File: config.mk
export PLATFORM = asap7
export DESIGN_NAME = pwm_speed_ramp_ctrl_flat
export DESIGN_NICKNAME = d
export VERILOG_FILES = /design/src/rtl/pwm_speed_ramp_ctrl_if.sv /design/src/rtl/pwm_speed_ramp_ctrl.sv /design/src/flat_wrapper.sv
export SDC_FILE = /design/constraint.sdc
export NUM_CORES = 1
export LEC_CHECK = 0
export BUFFER_PORTS_ARGS = -buffer_cell BUFx2_ASAP7_75t_R
export CAP_MARGIN = 20
export CORE_MARGIN = 2
export CORE_UTILIZATION = 30
export CORNER = WC
export CTS_BUF_LIST = BUFx2_ASAP7_75t_R BUFx4_ASAP7_75t_R BUFx8_ASAP7_75t_R
export DETAILED_ROUTE_END_ITERATION = 10
export PLACE_DENSITY_LB_ADDON = 0.08
export SYNTH_ARGS = -nofsm -noshare
export SYNTH_HDL_FRONTEND = slang
export SYNTH_SLANG_ARGS = --single-unit
File: constraint.sdc
# times in ps, capacitances in fF
create_clock -name clk -period 2360 [get_ports clk]
set_clock_uncertainty 20 [all_clocks]
set_input_delay 472 -clock clk [delete_from_list [all_inputs] [get_ports clk]]
set_output_delay 472 -clock clk [all_outputs]
set_load 5 [all_outputs]
File: src/rtl/pwm_speed_ramp_ctrl_if.sv
// Command port of the PWM speed ramp controller.
// The master presents cmd_valid/cmd_code; the controller answers with cmd_ready/cmd_err.
interface pwm_speed_ramp_ctrl_if;
  // Handshake: a command transfers on every rising clk edge where cmd_valid and
  // cmd_ready are both 1. cmd_code must be stable while cmd_valid is high.
  // cmd_err is a one-cycle pulse that follows a rejected transfer.
  logic       cmd_valid;
  logic [2:0] cmd_code;
  logic       cmd_ready;
  logic       cmd_err;

  modport master (
    output cmd_valid,
    output cmd_code,
    input  cmd_ready,
    input  cmd_err
  );

  modport slave (
    input  cmd_valid,
    input  cmd_code,
    output cmd_ready,
    output cmd_err
  );
endinterface

File: src/rtl/pwm_speed_ramp_ctrl.sv
// Speed controller for a PWM generator: turns speed commands into a duty ramp
// that only moves high_dur on PWM period boundaries. ESTOP forces 0% and latches FAULT.
module pwm_speed_ramp_ctrl #(
  parameter int PERIOD       = 50000,
  parameter int STEP         = 500,
  parameter int RAMP_PERIODS = 1
) (
  input  logic                    clk,
  input  logic                    reset_n,
  pwm_speed_ramp_ctrl_if.slave    cmd,
  output logic [31:0]             total_dur,
  output logic [31:0]             high_dur,
  output logic [1:0]              state,
  output logic                    at_speed
);

  typedef enum logic [1:0] {
    ST_IDLE   = 2'd0,
    ST_RAMP   = 2'd1,
    ST_STEADY = 2'd2,
    ST_FAULT  = 2'd3
  } state_e;

  localparam logic [31:0] PERIOD_M1 = 32'(PERIOD - 1);
  localparam logic [31:0] RD_LAST   = 32'(RAMP_PERIODS - 1);
  localparam logic [31:0] STEP_W    = 32'(STEP);
  localparam logic [31:0] LVL_1     = 32'(PERIOD / 4);
  localparam logic [31:0] LVL_2     = 32'((PERIOD / 4) * 2);
  localparam logic [31:0] LVL_3     = 32'((PERIOD / 4) * 3);
  localparam logic [31:0] LVL_4     = 32'(PERIOD);

  logic [31:0] pc_q, pc_d;
  logic [31:0] rd_q, rd_d;
  logic [31:0] high_q, high_d;
  logic [31:0] target_q, target_d;
  logic        err_q, err_d;
  state_e      state_q, state_d;

  logic        boundary;
  logic        ramp_ev;
  logic        accept;
  logic        estop;
  logic [31:0] level_target;
  logic [31:0] stepped;
  logic [32:0] up_sum;
  logic [32:0] dn_diff;

  assign cmd.cmd_ready = reset_n;
  assign cmd.cmd_err   = err_q;
  assign total_dur     = PERIOD_M1;
  assign high_dur      = high_q;
  assign state         = state_q;
  assign at_speed      = (high_q == target_q) && (state_q != ST_FAULT);

  assign boundary = (pc_q == PERIOD_M1);
  assign ramp_ev  = boundary && (rd_q == RD_LAST);
  assign accept   = cmd.cmd_valid;
  assign estop    = accept && (cmd.cmd_code == 3'd7);

  // Period counter and ramp divider free-run so they stay aligned with the generator tick.
  always_comb begin
    pc_d = boundary ? 32'd0 : pc_q + 32'd1;
    rd_d = rd_q;
    if (boundary) begin
      rd_d = (rd_q == RD_LAST) ? 32'd0 : rd_q + 32'd1;
    end
  end

  always_comb begin
    level_target = 32'd0;
    case (cmd.cmd_code)
      3'd1:    level_target = LVL_1;
      3'd2:    level_target = LVL_2;
      3'd3:    level_target = LVL_3;
      3'd4:    level_target = LVL_4;
      default: level_target = 32'd0;
    endcase
  end

  // One ramp step toward the current target, clamped so it never overshoots or underflows.
  always_comb begin
    up_sum  = {1'b0, high_q} + {1'b0, STEP_W};
    dn_diff = {1'b0, high_q} - {1'b0, target_q};
    stepped = high_q;
    if (high_q < target_q) begin
      stepped = (up_sum >= {1'b0, target_q}) ? target_q : up_sum[31:0];
    end else if (high_q > target_q) begin
      stepped = (dn_diff < {1'b0, STEP_W}) ? target_q : high_q - STEP_W;
    end
  end

  always_comb begin
    high_d   = high_q;
    target_d = target_q;
    err_d    = 1'b0;
    state_d  = state_q;

    // The step above uses the old target, so a command in the same cycle waits for the next event.
    if (ramp_ev && (state_q != ST_FAULT)) begin
      high_d = stepped;
    end

    if (accept) begin
      case (cmd.cmd_code)
        3'd0: target_d = 32'd0;
        3'd1, 3'd2, 3'd3, 3'd4: begin
          if (state_q == ST_FAULT) err_d = 1'b1;
          else                     target_d = level_target;
        end
        3'd7:    target_d = 32'd0;
        default: err_d = 1'b1;
      endcase
    end

    if (estop) begin
      high_d   = 32'd0;
      target_d = 32'd0;
      state_d  = ST_FAULT;
    end else if (state_q == ST_FAULT) begin
      state_d = (accept && (cmd.cmd_code == 3'd0)) ? ST_IDLE : ST_FAULT;
    end else if ((target_d == 32'd0) && (high_d == 32'd0)) begin
      state_d = ST_IDLE;
    end else if (high_d == target_d) begin
      state_d = ST_STEADY;
    end else begin
      state_d = ST_RAMP;
    end
  end

  always_ff @(posedge clk or negedge reset_n) begin
    if (!reset_n) begin
      pc_q     <= 32'd0;
      rd_q     <= 32'd0;
      high_q   <= 32'd0;
      target_q <= 32'd0;
      err_q    <= 1'b0;
      state_q  <= ST_IDLE;
    end else begin
      pc_q     <= pc_d;
      rd_q     <= rd_d;
      high_q   <= high_d;
      target_q <= target_d;
      err_q    <= err_d;
      state_q  <= state_d;
    end
  end

endmodule

File: src/flat_wrapper.sv
// flat-port wrapper written by rule: the top's interface ports become plain ports
module pwm_speed_ramp_ctrl_flat 
#(
  parameter int PERIOD       = 50000,
  parameter int STEP         = 500,
  parameter int RAMP_PERIODS = 1
)
  (clk, reset_n, total_dur, high_dur, state, at_speed, cmd_cmd_valid, cmd_cmd_code, cmd_cmd_ready, cmd_cmd_err);
  pwm_speed_ramp_ctrl_if cmd_i ();
  input  logic clk;
  input  logic reset_n;
  output logic [31:0] total_dur;
  output logic [31:0] high_dur;
  output logic [1:0] state;
  output logic at_speed;
  input wire logic [$bits(cmd_i.cmd_valid)-1:0] cmd_cmd_valid;
  input wire logic [$bits(cmd_i.cmd_code)-1:0] cmd_cmd_code;
  output wire logic [$bits(cmd_i.cmd_ready)-1:0] cmd_cmd_ready;
  output wire logic [$bits(cmd_i.cmd_err)-1:0] cmd_cmd_err;
  assign cmd_i.cmd_valid = cmd_cmd_valid;
  assign cmd_i.cmd_code = cmd_cmd_code;
  assign cmd_cmd_ready = cmd_i.cmd_ready;
  assign cmd_cmd_err = cmd_i.cmd_err;
  pwm_speed_ramp_ctrl #(.PERIOD(PERIOD), .STEP(STEP), .RAMP_PERIODS(RAMP_PERIODS)) u_core (.clk(clk), .reset_n(reset_n), .cmd(cmd_i), .total_dur(total_dur), .high_dur(high_dur), .state(state), .at_speed(at_speed));
endmodule
Word level (Yosys, flattened, before mapping)
Cells that the tools add are included.
Cells by class
  $add $sub $neg: 5
  multipliers: 0
  div/mod/pow operators: 0
  magnitude comparators: 4
  equality and inequality tests: 10
  shift operators: 0
  mux-type cells: 21
  bitwise gates (word level): 0
  reductions and logical operators: 12
Operators by type and width (count)
  $mux W32: 11
  $logic_not A32 Y1: 3
  $add A32 B1 Y32 const B: 2
  $eq A32 B32 Y1: 2
  $pmux W16 S4: 1
  $pmux W32 S2: 1
  $add A32 B9 Y33 const B: 1
  $ge A33 B32 Y1: 1
  $lt A33 B9 Y1 const B: 1
  $sub A32 B32 Y33: 1
  $eq A32 B16 Y1 const B: 1
  $gt A32 B32 Y1: 1
  $lt A32 B32 Y1: 1
  $sub A32 B9 Y32 const B: 1
  $mux W2: 5
  $eq A3 B2 Y1 const B: 2
  $eq A3 B3 Y1 const B: 2
  $logic_and A1 B1 Y1: 6
  $reduce_or A4 Y1: 1
  $eq A3 B1 Y1 const B: 1
  $logic_not A3 Y1: 1
  $eq A2 B2 Y1 const B: 1
  $mux W1: 2
  $ne A2 B2 Y1 const B: 1
  2 further kinds: 2
Storage, ports and cells
  flip-flop bits (word level): 131
  bits in latches: 0
  bits in writable memories: 0
  memory bits (read-only): 0
  input bits: 6
  output and inout bits: 69
  memories kept: 0

Depth between registers and ports, before layout
Gate-level depths: netlist of run 1.
  depth in word-level cells: 11
  mapped depth: 20

Worst setup path after synthesis of run 1
No wires, ideal clock.
  path type: input port to flip-flop
  from: input cmd_cmd_code[2]
  to: register u_core.state_q[1] (netlist: u_core.state[1])
  setup time: 37.4 ps
  data arrival time: 1224.1 ps
  data required time: 2302.6 ps
  slack: 1078.5 ps
  cell stages on the path: 17
  path buffers: 2
  path through: BUFx2 > INVx1 > OA211x2 > AO21x1 > AND2x2 > BUFx2 > NOR2x1 > AO221x1 > AO221x1 > AOI22x1 > NAND3x1 > AO31x2 > AO221x1 > OR5x1 > OR5x1 > OR4x1 > OAI21x1
On the way
  longest elaborated chain between the ends: 10
  elaborated cells between the ends (all ways): 22
Ends and longest elaborated chain
  from (decl): line flat_wrapper.sv:17  | input wire logic [$bits(cmd_i.cmd_code)-1:0] cmd_cmd_code;
  $eq A3 B3 Y1, or another cell as far along: line pwm_speed_ramp_ctrl.sv:71, pwm_speed_ramp_ctrl.sv:104
  $pmux W16 S4: line pwm_speed_ramp_ctrl.sv:71  | case (cmd.cmd_code)
  $mux W32: line pwm_speed_ramp_ctrl.sv:107  | if (state_q == ST_FAULT) err_d = 1'b1;
  $pmux W32 S2: line pwm_speed_ramp_ctrl.sv:104  | case (cmd.cmd_code)
  $mux W32: line pwm_speed_ramp_ctrl.sv:103  | if (accept) begin
  $eq A32 B32 Y1 or $logic_not A32 Y1 (tied branches): line pwm_speed_ramp_ctrl.sv:123, pwm_speed_ramp_ctrl.sv:121
  $mux W2 or $logic_and A1 B1 Y1 (tied branches): line pwm_speed_ramp_ctrl.sv:123, pwm_speed_ramp_ctrl.sv:121
  $mux W2: line pwm_speed_ramp_ctrl.sv:121  | end else if ((target_d == 32'd0) && (high_d == 32'd0)) begin
  $mux W2: line pwm_speed_ramp_ctrl.sv:119  | end else if (state_q == ST_FAULT) begin
  $mux W2 (*): line pwm_speed_ramp_ctrl.sv:115  | if (estop) begin
  net u_core.state_d[1]: line pwm_speed_ramp_ctrl.sv:37  | state_e state_q, state_d;
  to (signal assigned): line pwm_speed_ramp_ctrl.sv:144  | state_q <= state_d;
  to (decl): line pwm_speed_ramp_ctrl.sv:37
The timed path passes the listed nets; every way through them passes the cells marked *.
A chain may end at the register's enable or synchronous reset.

Worst setup path after layout of run 1
Same ends and word-level chain as after synthesis.

==> results by group, run 1 <==
Drt
  • Avg WL per Cell: 3.44 um
  • DRC errors left: 0
  • Via count: 17.5k
  • Drt via density: 8.57
  • Initial drt markers: 457
  • Drt first pass iters: 4
  • Antenna Violating Nets Remaining: 0
  • Total Wirelength: 7040 um

CTS
  • CTS-repair resized insts: 0
  • H-tree depth: 4
  • CTS tree: built
  • TritonCTS buffer count: 17
  • Clock Path Buffers: 2
  • Hold buffer count at cts: 0
  • Postcts setup bufs: 0
  • Worst-Skew Late Latency: 93 ps
  • Clock-pin slew on the worst setup and hold paths: 22 ps
  • Root Driver: BUFx8
  • CTS sink count: 131

STA
  • Tcrit/Tclk final: 0.584
  • Worst-Margin Slew: 247 ps
  • Achievable Freq: 0.726 GHz
  • Fin. max-slew vios: 0
  • Fin crit period: 1378 ps
  • Setup-failing EPs final: 0
  • Relative slew slack: 0.229
  • Setup TNS Final: 0 ps
  • RSZ-0062 raised after global routing: no
  • Hold Fails Final Rpt: 0
  • Final worst slack: 982 ps

GRT
  • Largest net degree at the start of global routing: 57
  • Vias in the first global route: 15.0k
  • Gr usage total: 0.0877
  • Global-route wire length before repair: 9960 um
  • Grt ovf: 0

Power
  • Lkg Pwr: 2740 nW
  • Max VDD drop: 0.000338 V
  • Comb power frac: 0.587
  • Switch Pwr: 0.0000847 W
  • Total power draw: 0.000196 W
  • PD cells: 881 mW/mm^2
  • Internal cell power: 0.000109 W
  • Sw frac: 0.432
  • Clock power frac: 0.224
  • Share of power burned in registers: 0.189

Layout
  • Area Growth Syn to Fin: 6.50%
  • Most frequent cells in the layout: AO21x1, TIEHIx1, DFFASRHQNx1
  • Utilization after layout: 0.323
  • Most common cell after layout, fill and taps aside: AO21x1
  • ANT cells: 0
  • Nets@finish: 1796
  • Share of layout cells above drive strength 1: 0.327

Synth
  • Post-synth ARST share: 1.00
  • Cell Area, Synth: 209 um^2
  • Synth top area cells: DFFASRHQNx1, XNOR2x2, AO21x1
  • Syn Inst Count: 1676
  • Syn_area_per_cell: 0.125 um^2
  • Seq/Total Area, Yosys: 0.237
  • Synth Register Bits: 131
  • Yosys warns: 1
  • Dominant synthesized flop cell: DFFASRHQNx1
  • Top-area cell type share of the netlist area: 0.237
  • Library cells used by synthesis: 47
  • Largest area contributor in the netlist: DFFASRHQNx1

Worst hold path
  • Hold path start: u_core.pc_q[0]
  • Hold path cells: 0
  • Hold Path Sink: u_core.pc_q[0]
  • Worst hold path class: reg2reg

Floorplanning
  • Starting Density: 0.303
  • Rows: 97
  • Die width: 30.4 um
  • Core region area: 690 um^2
  • Die Ht: 30.4 um
  • Full die area: 925 um^2
  • Boundary Pins: 75

Setup path
  • Required @ worst endpoint: 2396 ps
  • Worst Setup End Kind: flip-flop
  • Crit-path max FO: 17
  • R2R Path End: u_core.state[1]
  • Worst reg2reg path startpoint: u_core.high_dur[2]
  • Reg2reg setup slack: 983 ps
  • Worst reg-to-reg path cell count: 17
  • Kind of start point of the critical path: input pin
  • Crit path arrival time: 1414 ps
  • Critical path class: in2reg

Job
  • Max-cap viol count: 0

Outcome
  • Status: completed

Placement
  • Dpl ws: 898 ps
  • GP Congestion: 0.613
  • DP Wirelength: 5530 um
  • I/O Buffers: 42
## state kept, by name (all words and copies together), names as in the netlist
name / flops
u_core.rd_q: 32
u_core.high_dur: 32
u_core.target_q: 32
u_core.cmd.cmd_err: 1
u_core.pc_q: 32
u_core.state: 2
## final cells by class
cell class / instances / area, um^2
Fill cell: 3409 / 467
Multi-Input combinational cell: 1291 / 144
Sequential cell: 131 / 49.7
Tie cell: 163 / 7.13
Tap cell: 243 / 7.09
Timing Repair Buffer: 80 / 5.99
Inverter: 106 / 4.65
Clock buffer: 22 / 3.65
Clock inverter: 10 / 0.685
## power groups by stage
stage / clock network (W) / logic, W / registers (W)
5_1_grt: 0.0000469 / 0.000120 / 0.0000374
4_1_cts: 0.0000452 / 0.000115 / 0.0000371
3_3_place_gp: 0 / 0.000115 / 0.0000377
6_report: 0.0000440 / 0.000115 / 0.0000371
3_5_place_dp: 0 / 0.000114 / 0.0000378
2_1_floorplan: 0 / 0.000101 / 0.0000343
## worst max-delay path: stages
cell and delay, ps:
BUFx2 41, INVx1 49, OA211x2 57, AO21x1 41, AND2x2 87, BUFx2 109, NOR2x1 80, AO22x1 63
OAI21x1 18, OA211x2 46, NAND3x1 18, AO31x2 33, AO221x1 44, OR5x1 75, OR5x1 77, OR4x1 69
OAI21x1 25
## logic make-up (layout without fill, tap and decap cells)
logic type,Yosys count,count (layout),share of synthesized area
flops,131,131,0.237
compound gates,489,489,0.278
buf+inv,252,218,0.0741
fa+ha+maj,22,22,0.0138
simple gates,630,630,0.282
xor+xnor,150,150,0.115
other cells,2,163,0.000418
## per-stage QoR
step	cells	instance area (um^2)	hold WS, ps
after floorplan	1837	216	70.6
after global placement	2014	219	75.1
after detailed placement	2014	219	76.3
after CTS	2046	223	76.1
after global routing	2046	223	79.7
final	2046	223	76.5
## per-layer routing
layer  routed length [um]  share of wire  global-route usage  up-vias
M5                    143          0.020              0.0154        0
M1                      -              -                   -     6109
M2                   2830           0.40               0.208    10200
M3                   3550           0.50               0.185     1080
M4                    513          0.073              0.0140       98
M6                      0              0                   0        0
M7                      0              0                   0        -
## cell usage after synthesis, types with 2 or more instances
| cell type | instances |
|---|---|
| BUFx2 | 136 |
| NAND3x1 | 12 |
| AO22x1 | 15 |
| AO31x2 | 17 |
| OAI22x1 | 10 |
| DFFASRHQNx1 | 131 |
| OA21x2 | 57 |
| OR4x1 | 35 |
| OAI21x1 | 46 |
| NOR2x1 | 88 |
| AO211x2 | 4 |
| OA31x2 | 11 |
| AND2x2 | 108 |
| INVx1 | 106 |
| OA222x2 | 2 |
| XNOR2x2 | 106 |
| OA22x2 | 11 |
| AOI22x1 | 7 |
| AO222x2 | 2 |
| OA221x2 | 2 |
| AOI21x1 | 23 |
| OR3x1 | 93 |
| AOI211x1 | 5 |
| BUFx3 | 8 |
| AOI221x1 | 6 |
| AO221x1 | 31 |
| OR5x1 | 17 |
| AND4x1 | 48 |
| AO32x1 | 21 |
| AND5x1 | 16 |
| AND3x1 | 101 |
| OA211x2 | 50 |
| XOR2x2 | 44 |
| MAJx2 | 22 |
| NOR3x1 | 7 |
| NAND2x1 | 67 |
| AO21x1 | 168 |
| OR2x2 | 34 |
## worst max-delay path by stage
stage | start | end | slack [ps] | cells after the start
finish | cmd_cmd_code[2] | u_core.state[1] | 982 | 17
global route | u_core.high_dur[5] | u_core.state[1] | 943 | 17
CTS | cmd_cmd_code[2] | u_core.state[1] | 996 | 17
detailed placement | cmd_cmd_code[2] | u_core.state[1] | 898 | 17
global placement | cmd_cmd_code[2] | u_core.state[1] | 919 | 17
floorplan | cmd_cmd_code[2] | u_core.state[1] | 1079 | 17
No activity file was read; power rests on OpenSTA's default activity.
==> inputs of run 2 (changes only) <==
==> constraint.sdc (replaced) <==
# times in ps, capacitances in fF
create_clock -name clk -period 1410 [get_ports clk]
set_clock_uncertainty 20 [all_clocks]
set_input_delay 282 -clock clk [delete_from_list [all_inputs] [get_ports clk]]
set_output_delay 282 -clock clk [all_outputs]
set_load 5 [all_outputs]
==> results by group, run 2 (synthesis results as in run 1) <==
Setup path
  • Crit path arrival time: 1354 ps (was 1414 ps)
  • Required @ worst endpoint: 1453 ps (was 2396 ps)
  • Crit-path max FO: 11 (was 17)
  • Worst Setup End Kind: flip-flop (unchanged)
  • Kind of start point of the critical path: flip-flop (was input pin)
  • Critical path class: reg2reg (was in2reg)
  • Reg2reg setup slack: 99 ps (was 983 ps)

CTS
  • CTS-repair resized insts: 0 (unchanged)
  • H-tree depth: 4 (unchanged)
  • TritonCTS buffer count: 17 (unchanged)
  • Clock Path Buffers: 2 (unchanged)
  • Worst-Skew Late Latency: 95 ps (was 93 ps)
  • Postcts setup bufs: 0 (unchanged)
  • CTS sink count: 131 (unchanged)
  • Hold buffer count at cts: 0 (unchanged)
  • Clock-pin slew on the worst setup and hold paths: 27 ps (was 22 ps)
  • Root Driver: BUFx8 (unchanged)
  • CTS tree: built (unchanged)

STA
  • Final worst slack: 98.7 ps (was 982 ps)
  • RSZ-0062 raised after global routing: no (unchanged)
  • Achievable Freq: 0.763 GHz
  • Setup TNS Final: 0 ps (unchanged)
  • Hold slack: 75.2 ps (was 76.5 ps)
  • Fin. max-slew vios: 0 (unchanged)
  • Worst-Margin Slew: 252 ps (was 247 ps)
  • Relative slew slack: 0.214 (was 0.229)
  • Setup-failing EPs final: 0 (unchanged)
  • Tcrit/Tclk final: 0.930
  • Fin crit period: 1311 ps
  • Hold Fails Final Rpt: 0 (unchanged)

Placement
  • Dpl ws: 121 ps (was 898 ps)
  • DP Wirelength: 6010 um (was 5530 um)
  • GP Congestion: 0.635 (was 0.613)
  • I/O Buffers: 42 (unchanged)

Drt
  • Avg WL per Cell: 3.59 um (was 3.44 um)
  • Total Wirelength: 7470 um (was 7040 um)
  • Drt via density: 8.51 (was 8.57)
  • Antenna Violating Nets Remaining: 0 (unchanged)
  • M2 wire length: 2970 um (was 2830 um)
  • Wire length on M3: 3640 um (was 3550 um)
  • Initial drt markers: 426 (was 457)
  • Via count: 17.7k (was 17.5k)
  • Wire length on M4: 612 um (was 513 um)
  • Drt first pass iters: 4 (unchanged)
  • DRC errors left: 0 (unchanged)

Layout
  • Share of layout cells above drive strength 1: 0.340 (was 0.327)
  • Area Growth Syn to Fin: 7.78% (was 6.50%)
  • Number of fill cells: 3452 (was 3409)
  • Nets@finish: 1832 (was 1796)
  • ANT cells: 0 (unchanged)
  • Footprint of the multi-input gates: 144 um^2 (unchanged)
  • Most common cell after layout, fill and taps aside: AO21x1 (unchanged)
  • FF/Latch Area: 49.7 um^2 (unchanged)
  • Utilization after layout: 0.327 (was 0.323)
  • Most frequent cells in the layout: AO21x1, TIEHIx1, DFFASRHQNx1 (unchanged)

Floorplanning
  • Die width: 30.4 um (unchanged)
  • Die Ht: 30.4 um (unchanged)
  • Boundary Pins: 75 (unchanged)
  • Rows: 97 (unchanged)
  • Full die area: 925 um^2 (unchanged)
  • Starting Density: 0.303 (unchanged)
  • Core region area: 690 um^2 (unchanged)

Outcome
  • Status: completed (unchanged)

GRT
  • Largest net degree at the start of global routing: 60 (was 57)
  • Gr usage total: 0.0930 (was 0.0877)
  • Vias in the first global route: 15.4k (was 15.0k)
  • Global-route wire length before repair: 10400 um (was 9960 um)
  • Grt ovf: 0 (unchanged)

Power
  • Max VDD drop: 0.000587 V (was 0.000338 V)
  • PD cells: 1470 mW/mm^2 (was 881 mW/mm^2)
  • Lkg Pwr: 2790 nW (was 2740 nW)

Worst hold path
  • Worst hold path class: reg2reg (unchanged)

Job
  • Max-cap viol count: 0 (unchanged)
[run 2: worst max-delay path, stage by stage, from the launching register on]
cell	delay (ps)
DFFASRHQNx1	157
OR4x1	110
OR5x1	99
OR5x1	76
OA211x2	58
OAI21x1	22
AND5x2	64
AND4x2	63
AOI221x1	109
BUFx3	77
AND3x1	30
AO21x1	40
OA211x2	51
AO22x1	51
OR5x1	74
OR5x1	77
OR4x1	71
OAI21x1	24
[run 2: metal layers]
layer	vias up	part of all wire	track usage
M7	-	0.0013	0.00120
M2	10300	0.40	0.214
M1	6181	-	-
M6	2	0	0
M3	1101	0.49	0.190
M5	4	0.032	0.0231
M4	139	0.082	0.0235
[run 2: power breakdown]
group,internal [W],switching (W)
clock,0.0000391,0.0000367
sequential,0.0000540,0.00000543
combinational,0.0000900,0.000105
total,0.000183,0.000147
[run 2: cell type report]
cell class | count | share of cell area
clock buffer | 20 | 0.0151
clock inverter | 12 | 0.00439
inverter | 106 | 0.0206
multi-input combinational | 1291 | 0.639
sequential | 131 | 0.220
tap | 243 | 0.0314
tie | 163 | 0.0316
timing repair buffer | 116 | 0.0382
[run 2: path summary, 6_finish.rpt]
check / startpoint / endpoint / depth (start not counted)
max in group asynchronous: reset_n / u_core.high_dur[22] / 3
hold reg to reg: u_core.pc_q[0] / u_core.pc_q[0] / 0
min in group asynchronous: reset_n / u_core.pc_q[25] / 1
setup / recovery: u_core.high_dur[15] / u_core.state[1] / 17
hold / removal: u_core.pc_q[0] / u_core.pc_q[0] / 0
setup reg to reg: u_core.high_dur[15] / u_core.state[1] / 17
[run 2: through the flow]
| step | total power [W] | area, um^2 | instances |
|---|---|---|---|
| global route | 0.000344 | 226 | 2082 |
| CTS | 0.000332 | 226 | 2082 |
| floorplan | 0.000225 | 216 | 1837 |
| detailed placement | 0.000255 | 221 | 2050 |
| finish | 0.000333 | 226 | 2082 |
| global placement | 0.000256 | 221 | 2050 |
==> inputs of run 3 (changes only) <==
--- a/config.mk
+++ b/config.mk
@@ -7,6 +7,8 @@
 export LEC_CHECK = 0
 export BUFFER_PORTS_ARGS = -buffer_cell BUFx2_ASAP7_75t_R
 export CAP_MARGIN = 20
+export CELL_PAD_IN_SITES_DETAIL_PLACEMENT = 1
+export CELL_PAD_IN_SITES_GLOBAL_PLACEMENT = 1
 export CORE_MARGIN = 2
 export CORE_UTILIZATION = 30
 export CORNER = WC
==> results by group, run 3 (synthesis results as in run 1) <==
Outcome
  • Status: completed (unchanged)

Worst hold path
  • Hold path cells: 0 (unchanged)
  • Worst hold path class: reg2reg (unchanged)
  • Hold path start: u_core.pc_q[0] (unchanged)
  • Hold Path Sink: u_core.pc_q[0] (unchanged)

Setup path
  • Required @ worst endpoint: 1453 ps (about the same)
  • Worst Setup End Kind: flip-flop (unchanged)
  • Worst reg2reg path startpoint: u_core.high_dur[19] (was u_core.high_dur[15])
  • CP Cell Sequence: OR4x1 -> OR5x1 -> OR5x1 -> OA211x2 -> OAI21x1 -> AND5x2 -> AND4x2 -> AND3x1 -> NOR3x1 -> OA21x2 -> AO221x1 -> OR5x1 -> OR5x1 -> OR4x1 -> OAI21x1 (was OR4x1 -> OR5x1 -> OR5x1 -> OA211x2 -> OAI21x1 -> AND5x2 -> AND4x2 -> AOI221x1 -> BUFx3 -> AND3x1 -> AO21x1 -> OA211x2 -> AO22x1 -> OR5x1 -> OR5x1 -> OR4x1 -> OAI21x1)
  • Crit path arrival time: 1330 ps (was 1354 ps)
  • CP max stage cell: DFFASRHQNx1 (unchanged)
  • Reg2reg setup slack: 123 ps (was 99 ps)
  • Critical path class: reg2reg (unchanged)
  • Worst path top cell family by delay: simple AND/OR/NAND/NOR gates (unchanged)
  • Kind of start point of the critical path: flip-flop (unchanged)
  • R2R Path End: u_core.state[1] (unchanged)
  • Critical path buffers and inverters: 0 (was 1)
  • Worst reg-to-reg path cell count: 15 (was 17)
  • Crit-path max FO: 22 (was 11)
  • Critical Path Most Common Cell: OR5x1 (unchanged)
  • Critical Path Max Stage Delay: 153 ps (was 157 ps)

STA
  • RSZ-0062 raised after global routing: no (unchanged)
  • Relative slew slack: 0.108 (was 0.214)
  • Hold Fails Final Rpt: 0 (unchanged)
  • Fin crit period: 1287 ps (was 1311 ps)
  • Achievable Freq: 0.777 GHz (was 0.763 GHz)
  • Setup-failing EPs final: 0 (unchanged)
  • Hold slack: 75.4 ps (was 75.2 ps)
  • Fin. max-slew vios: 0 (unchanged)
  • Tcrit/Tclk final: 0.912 (was 0.930)
  • Worst-Margin Slew: 286 ps (was 252 ps)
  • Setup TNS Final: 0 ps (unchanged)

Drt
  • Drt first pass iters: 5 (was 4)
  • Antenna Violating Nets Remaining: 0 (unchanged)
  • Wire length on M3: 3830 um (was 3640 um)
  • Via count: 17.9k (was 17.7k)
  • Wire length on M4: 561 um (was 612 um)
  • DRC errors left: 0 (unchanged)
  • Drt via density: 8.62 (was 8.51)
  • Avg WL per Cell: 3.73 um (was 3.59 um)
  • Total Wirelength: 7760 um (was 7470 um)
  • M2 wire length: 3180 um (was 2970 um)
  • Initial drt markers: 510 (was 426)

Layout
  • ANT cells: 0 (unchanged)
  • Number of fill cells: 3972 (was 3452)
  • Most common cell after layout, fill and taps aside: AO21x1 (unchanged)
  • Share of layout cells above drive strength 1: 0.338 (was 0.340)
  • Area Growth Syn to Fin: 7.71% (was 7.78%)
  • Nets@finish: 1828 (was 1832)
  • Most frequent cells in the layout: AO21x1, TIEHIx1, DFFASRHQNx1 (unchanged)

Power
  • Clock power frac: 0.225 (was 0.228)
  • Lkg Pwr: 2780 nW (was 2790 nW)
  • Internal cell power: 0.000180 W (was 0.000183 W)
  • Switch Pwr: 0.000152 W (was 0.000147 W)
  • Share of power burned in registers: 0.176 (was 0.179)
  • Comb power frac: 0.599 (was 0.592)
  • PD cells: 1480 mW/mm^2 (was 1470 mW/mm^2)
  • Max VDD drop: 0.000607 V (was 0.000587 V)
  • Sw frac: 0.454 (was 0.441)

CTS
  • Clock-pin slew on the worst setup and hold paths: 26 ps (was 27 ps)
  • CTS tree: built (unchanged)
  • Worst-Skew Late Latency: 96 ps (was 95 ps)
  • Clock Path Buffers: 2 (unchanged)
  • CTS sink count: 131 (unchanged)
  • Root Driver: BUFx8 (unchanged)
  • Postcts setup bufs: 0 (unchanged)
  • TritonCTS buffer count: 17 (unchanged)
  • Hold buffer count at cts: 0 (unchanged)
  • CTS-repair resized insts: 0 (unchanged)
  • H-tree depth: 4 (unchanged)

GRT
  • Gr usage total: 0.0969 (was 0.0930)
  • Grt ovf: 0 (unchanged)
  • Largest net degree at the start of global routing: 61 (was 60)
  • Global-route wire length before repair: 10800 um (was 10400 um)
  • Vias in the first global route: 15.6k (was 15.4k)

Placement
  • DP Wirelength: 6170 um (was 6010 um)
  • GP Congestion: 0.613 (was 0.635)
  • I/O Buffers: 42 (unchanged)

Floorplanning
  • Starting Density: 0.303 (unchanged)
  • Rows: 97 (unchanged)
  • Die Ht: 30.4 um (unchanged)
  • Full die area: 925 um^2 (unchanged)
  • Die width: 30.4 um (unchanged)
  • Core region area: 690 um^2 (unchanged)
  • Boundary Pins: 75 (unchanged)

Job
  • Max-cap viol count: 0 (unchanged)
[run 3: changes by cell type in the layout (fill, tap and decap cells not counted), sizes merged]
cell,change
INV,+2
BUF,-7
CKINVDC,+1
[run 3: worst register-to-register path, stage delays in order (launching register included)]
cell	delay, ps
DFFASRHQNx1	153
OR4x1	98
OR5x1	98
OR5x1	77
OA211x2	57
OAI21x1	21
AND5x2	64
AND4x2	64
AND3x1	149
NOR3x1	106
OA21x2	59
AO221x1	43
OR5x1	73
OR5x1	77
OR4x1	70
OAI21x1	26
[run 3: through the flow]
| stage | setup slack [ps] | utilization | cell area [um^2] | total power, W | cells |
|---|---|---|---|---|---|
| 2_1_floorplan | 264 | - | 216 | 0.000225 | 1837 |
| 3_3_place_gp | 144 | 0.320 | 221 | 0.000258 | 2046 |
| 3_5_place_dp | 137 | 0.320 | 221 | 0.000258 | 2046 |
| 4_1_cts | 134 | 0.327 | 225 | 0.000334 | 2078 |
| 5_1_grt | 99.0 | 0.327 | 225 | 0.000347 | 2078 |
| 6_report | 123 | 0.327 | 225 | 0.000334 | 2078 |
[run 3: worst max-delay path by stage]
stage	from	endpoint	slack, ps	cells past startpoint
after global placement	u_core.high_dur[19]	u_core.state[1]	144	15
after CTS	u_core.high_dur[4]	u_core.state[1]	134	16
final	u_core.high_dur[19]	u_core.state[1]	123	15
after floorplan	u_core.high_dur[16]	u_core.state[1]	264	18
after global routing	u_core.high_dur[4]	u_core.state[1]	99	16
after detailed placement	u_core.high_dur[4]	u_core.state[1]	137	16
[run 3: metal layers]
metal / GRT usage / vias to the layer above / share of wire
M1: - / 6173 / -
M2: 0.229 / 10600 / 0.41
M3: 0.200 / 997 / 0.49
M4: 0.0204 / 111 / 0.072
M5: 0.0199 / 0 / 0.024
M6: 0 / 0 / 0
M7: 0 / - / 0
[run 3: final cells by class]
type | instances | area (um^2) | area share
tap | 243 | 7.09 | 0.0314
clock inverter | 15 | 1.55 | 0.00685
sequential | 131 | 49.7 | 0.220
inverter | 106 | 4.65 | 0.0206
timing repair buffer | 112 | 8.34 | 0.0370
clock buffer | 17 | 2.97 | 0.0132
tie | 163 | 7.13 | 0.0316
multi-input combinational | 1291 | 144 | 0.639
[run 3: power groups by stage]
stage                     logic (W)  registers, W  clock network (W)
after global placement     0.000198     0.0000602                  0
after floorplan            0.000167     0.0000573                  0
final                      0.000200     0.0000589          0.0000752
after detailed placement   0.000198     0.0000602                  0
after CTS                  0.000199     0.0000589          0.0000765
after global routing       0.000208     0.0000592          0.0000795
